File: src/rtl/prio_encoder_arb.sv
// ---------------------------------------------------------------------------
// prio_encoder_arb
//
// Registered priority encoder / arbiter for N active-low request lines.
// Falling edges on req_n are latched into pending bits. Unmasked pending
// channels compete in one of two modes: fixed priority, where the highest
// index wins, or round-robin, which searches downward from a rotating
// pointer. The winner is presented on code with valid, and it stays stable
// until the consumer acknowledges it.
//
// Ports:
//   clk      - rising-edge clock
//   rst_n    - asynchronous active-low reset
//   en_n     - active-low enable; high blocks new grants (pending still kept)
//   req_n    - [N] active-low request lines
//   mask     - [N] 1 = channel excluded from selection
//   rr_mode  - 0 = fixed priority, 1 = round-robin
//   ack      - consumer accepts the current grant (ignored when valid=0)
//   valid    - a grant is presented on code
//   code     - [W] binary index of the granted channel
//   pend     - [N] registered pending bits
//   any_pend - OR of pend (registered)
// ---------------------------------------------------------------------------
module prio_encoder_arb #(
  parameter int N = 8,
  parameter int W = $clog2(N)
) (
  input  logic         clk,
  input  logic         rst_n,
  input  logic         en_n,
  input  logic [N-1:0] req_n,
  input  logic [N-1:0] mask,
  input  logic         rr_mode,
  input  logic         ack,
  output logic         valid,
  output logic [W-1:0] code,
  output logic [N-1:0] pend,
  output logic         any_pend
);

  typedef enum logic {
    IDLE  = 1'b0,
    GRANT = 1'b1
  } state_t;

  state_t         state_q, state_d;
  logic [N-1:0]   req_q, req_d;
  logic [N-1:0]   pend_q, pend_d;
  logic [W-1:0]   ptr_q, ptr_d;
  logic [W-1:0]   code_q, code_d;
  logic           valid_q, valid_d;
  logic           any_pend_q, any_pend_d;

  logic [N-1:0]   eligible;
  logic [N-1:0]   fall_set;
  logic [N-1:0]   grant_clr;
  logic           accept;
  logic [W-1:0]   search_start;
  logic [W-1:0]   winner;
  logic           winner_found;
  int             idx;
  logic [W-1:0]   idx_w;

  // A grant is only consumed while it is actually being presented.
  assign accept   = (state_q == GRANT) && ack;
  assign eligible = pend_q & ~mask;

  // Winner search. Fixed priority is just a downward search from N-1, so
  // both modes share one loop and differ only in the starting index.
  always_comb begin
    search_start = rr_mode ? ptr_q : W'(N - 1);
    winner       = '0;
    winner_found = 1'b0;
    idx          = 0;
    idx_w        = '0;
    for (int k = 0; k < N; k++) begin
      idx = int'(search_start) - k;
      if (idx < 0) begin
        idx = idx + N;
      end
      idx_w = W'(idx);
      if (!winner_found && eligible[idx_w]) begin
        winner_found = 1'b1;
        winner       = idx_w;
      end
    end
  end

  // Pending bits: a falling edge sets, an accepted grant clears. The set
  // term is OR-ed in last so a fresh edge wins over a simultaneous clear.
  always_comb begin
    req_d      = req_n;
    fall_set   = req_q & ~req_n;
    grant_clr  = accept ? ({{(N-1){1'b0}}, 1'b1} << code_q) : '0;
    pend_d     = (pend_q & ~grant_clr) | fall_set;
    any_pend_d = |pend_d;
  end

  // Grant FSM. The pointer moves on every accepted grant regardless of mode,
  // so switching to round-robin later continues from the last serviced slot.
  always_comb begin
    state_d = state_q;
    valid_d = valid_q;
    code_d  = code_q;
    ptr_d   = ptr_q;
    unique case (state_q)
      IDLE: begin
        valid_d = 1'b0;
        if (!en_n && winner_found) begin
          state_d = GRANT;
          valid_d = 1'b1;
          code_d  = winner;
        end
      end
      GRANT: begin
        // mask / en_n / rr_mode changes deliberately have no effect here.
        if (ack) begin
          state_d = IDLE;
          valid_d = 1'b0;
          ptr_d   = (code_q == '0) ? W'(N - 1) : (code_q - W'(1));
        end
      end
      default: begin
        state_d = IDLE;
        valid_d = 1'b0;
      end
    endcase
  end

  always_ff @(posedge clk or negedge rst_n) begin
    if (!rst_n) begin
      state_q    <= IDLE;
      req_q      <= '1;
      pend_q     <= '0;
      ptr_q      <= W'(N - 1);
      code_q     <= '0;
      valid_q    <= 1'b0;
      any_pend_q <= 1'b0;
    end else begin
      state_q    <= state_d;
      req_q      <= req_d;
      pend_q     <= pend_d;
      ptr_q      <= ptr_d;
      code_q     <= code_d;
      valid_q    <= valid_d;
      any_pend_q <= any_pend_d;
    end
  end

  assign valid    = valid_q;
  assign code     = code_q;
  assign pend     = pend_q;
  assign any_pend = any_pend_q;

endmodule
File: config.mk
export PLATFORM = asap7
export DESIGN_NAME = prio_encoder_arb
export DESIGN_NICKNAME = d
export VERILOG_FILES = /design/src/rtl/prio_encoder_arb.sv
export SDC_FILE = /design/constraint.sdc
export NUM_CORES = 1
export LEC_CHECK = 0
export CAP_MARGIN = 20
export CELL_PAD_IN_SITES_DETAIL_PLACEMENT = 0
export CELL_PAD_IN_SITES_GLOBAL_PLACEMENT = 2
export CORE_MARGIN = 1.5
export CORE_UTILIZATION = 30
export CORNER = BC
export CTS_CLUSTER_DIAMETER = 50
export DETAILED_ROUTE_END_ITERATION = 10
export DONT_BUFFER_PORTS = 1
export PLACE_DENSITY_LB_ADDON = 0.1
export SLEW_MARGIN = 20
export SYNTH_ARGS = -nofsm -noshare
export SYNTH_HDL_FRONTEND = slang
export SYNTH_SLANG_ARGS = --single-unit
File: constraint.sdc
# times in ps, capacitances in fF
create_clock -name clk -period 385 [get_ports clk]
set_input_delay 19.25 -clock clk [delete_from_list [all_inputs] [get_ports clk]]
set_output_delay 19.25 -clock clk [all_outputs]
set_load 10 [all_outputs]
==> out/metrics.csv <==
metric,value,unit
status,"finished, violations left",
failing checks,hold timing,
startpoint types,flip-flop,
RSZ-0062 raised after global routing,false,
core area,97.10,sq um
clock root buffer,BUFx2,
CTS H-tree lvls,1,
reg-to-reg setup timing slack,71,ps
Yosys top cell area share,31.48,%
area used by multi-input combinational logic,18.24,sq um
Mapped Cells,218,
"antenna viol nets, final",0,
Total GRT Usage,5.514,%
TritonCTS buffer count,3,
first drt pass iteration count,2,
register area share after synthesis,31.48,%
worst-skew pair later-pin latency,38,ps
Setup Skew,4.790,ps
"area leader, netlist",DFFASRHQNx1,
die height,13.02,um
Area Growth Syn to Fin,15.50,%
Tmin final,314.3,ps
CTS Buffer Depth,2,
final slew viol count,0,
Mapped Area,30.11,sq um
worst vdd ir,3.457,mV
first-pass GRT wire length,1174,um
Die W,13.02,um
Syn Area/Cell,0.1381,sq um
# DRC,0,
vias in the first global route,2150,
WHS,-0.7425,ps
most area-consuming cells after synthesis,"DFFASRHQNx1, AOI211x1, AO21x1, NAND2x1, NOR2x1",
relative slew slack,69.79,%
Total Routed Length,763,um
RR Startpoint,ptr_q[0],
Die ar.,169.4,sq um
top_reg_cell synth,DFFASRHQNx1,
R2R cell count,9,
Crit Reg-Reg Endpoint,code[0],
wire per inst,2.251,um
final period utilization,81.63,%
HP Class,in2async,
IO Count,34,
Finished Cell Area,34.77,sq um
largest net degree at the start of global routing,30,
initial DRC count,74,
"Req. time, crit path",410,ps
diode count,0,
Sink Count,25,
slew at the pin with the worst max-slew slack,96.66,ps
crit end category,flip-flop,
number of port buffers,0,
Pleak,16.74,nW
CTS tree,built,
Fillers,476,
Seq cells post-synth,25,
share of layout cells above drive strength 1,29.96,%
Pwr Total,0.7491,mW
# rows,36,
post-detail-place hpwl,604.9,um
Worst-path clk slew,34,ps
synthesis warning total,1,
Power Density,21540,mW/mm^2
asr flop ratio synth,100.0,%
layout net count,289,
initial core utilization,31.01,%
Setup TNS Final,0,ps
"Cell Area, Placed",31.92,sq um
GRT overflow,0,
RePlAce Congestion,0.5164,
critical path data arrival time,339,ps
count of cell types in the netlist,38,
Reg area,9.477,sq um
Setup Viol. Count Final,0,
Setup CP Type,reg2reg,
"Hold Violations, Final",1,
vias per inst,6.811,
DR vias,2309,
max cap viols,0,
Fmax,3182,MHz
Critical Path Fanout Max,15,
## power breakdown
part / internal [mW] / switching (mW) / leakage, nW
registers: 0.121 / 0.0428 / 3.06
clock network: 0.0284 / 0.0299 / 0.359
logic: 0.214 / 0.313 / 13.3
total: 0.363 / 0.386 / 16.7
## routing by layer
| layer | GRT usage, % | wire length, um |
|---|---|---|
| M7 | 0 | 0 |
| M2 | 12.90 | 322 |
| M3 | 10.81 | 366 |
| M6 | 0 | 0 |
| M4 | 2.382 | 61 |
| M5 | 0.6858 | 13 |
## cell type report
type	instances	share of cell area, %
clock buffers	4	1.300
inverters	21	2.642
multi-input cells	158	52.45
flip-flops and latches	25	27.25
well taps	72	6.038
tie cells	25	3.145
repair buffers	34	7.170
## timing repair
action                                 in CTS  in global routing
resized for setup                           0                  0
endpoints found under the hold margin      44                  3
setup buffers                               0                  0
hold buffers                               30                  3
## cells in the mapped netlist, types with 3 or more instances
master,number
BUFx4f,3
AO221x1,7
OR4x2,3
OR2x2,3
OAI21x1,5
OAI22x1,7
AND3x1,4
BUFx2,6
DFFASRHQNx1,25
OA21x2,8
NAND2x1,15
NOR2x1,14
AOI211x1,12
AO32x1,3
INVx1,21
NOR3x1,3
OR5x1,4
AND2x2,6
AND4x1,9
AO21x1,22
XNOR2x2,3
AOI21x1,6
OA211x2,8
## layout by cell type, fill, tap and decap left out, types with 5 or more instances in the layout
master / Yosys / final
NOR2x1: 14 / 14
OA211x2: 8 / 8
OAI21x1: 5 / 5
AO221x1: 7 / 7
NAND2x1: 15 / 15
AOI211x1: 12 / 12
BUFx2: 6 / 36
AOI21x1: 6 / 6
INVx1: 21 / 21
AND4x1: 9 / 9
AO21x1: 22 / 22
OA21x2: 8 / 8
TIEHIx1: 1 / 25
AND2x2: 6 / 6
DFFASRHQNx1: 25 / 25
OAI22x1: 7 / 7
## sequential cells by signal, summed over array words and instances (netlist names)
| name | count |
|---|---|
| pend | 8 |
| req_q | 8 |
| code | 3 |
| ptr_q | 3 |
| any_pend | 1 |
| state_q | 1 |
| valid | 1 |
## worst max-delay path, cell delays in order (launching register included)
cell	delay, ps
DFFASRHQNx1	44
BUFx3	26
AND2x4	30
AO21x1	24
AO21x1	17
OA211x2	30
OR3x1	38
OR4x2	43
NAND2x2	16
OA31x2	25
## cell families (layout without fill, tap and decap cells)
family	count (synthesis)	in the layout	synth area share, %
AOI/OAI and AO/OA	85	85	35.69
and+or+nand+nor	68	68	22.23
buffers and inverters	34	59	7.797
DFF	25	25	31.48
xor gates and xnor gates	5	5	2.663
other	1	25	0.1453
## metrics by stage
step | utilization, % | hold WS, ps | instances | setup WS [ps]
floorplan | - | -6.542 | 242 | 95.26
global placement | 32.87 | -0.8574 | 302 | 77.07
detailed placement | 32.87 | -0.4384 | 302 | 77.13
CTS | 35.59 | 1.171 | 336 | 70.81
global route | 35.81 | 0.1475 | 339 | 59.98
finish | 35.81 | -0.7425 | 339 | 70.72
## how the worst max path moves through the flow
stage	startpoint	end	slack, ps	cells after the start
2_1_floorplan	ptr_q[0]	code[0]	95	10
3_3_place_gp	ptr_q[0]	code[2]	77	9
3_5_place_dp	ptr_q[0]	code[0]	77	9
4_1_cts	ptr_q[0]	code[0]	71	9
5_1_grt	ptr_q[0]	code[0]	60	9
6_report	ptr_q[0]	code[0]	71	9
(Power assumes the default switching activity.)
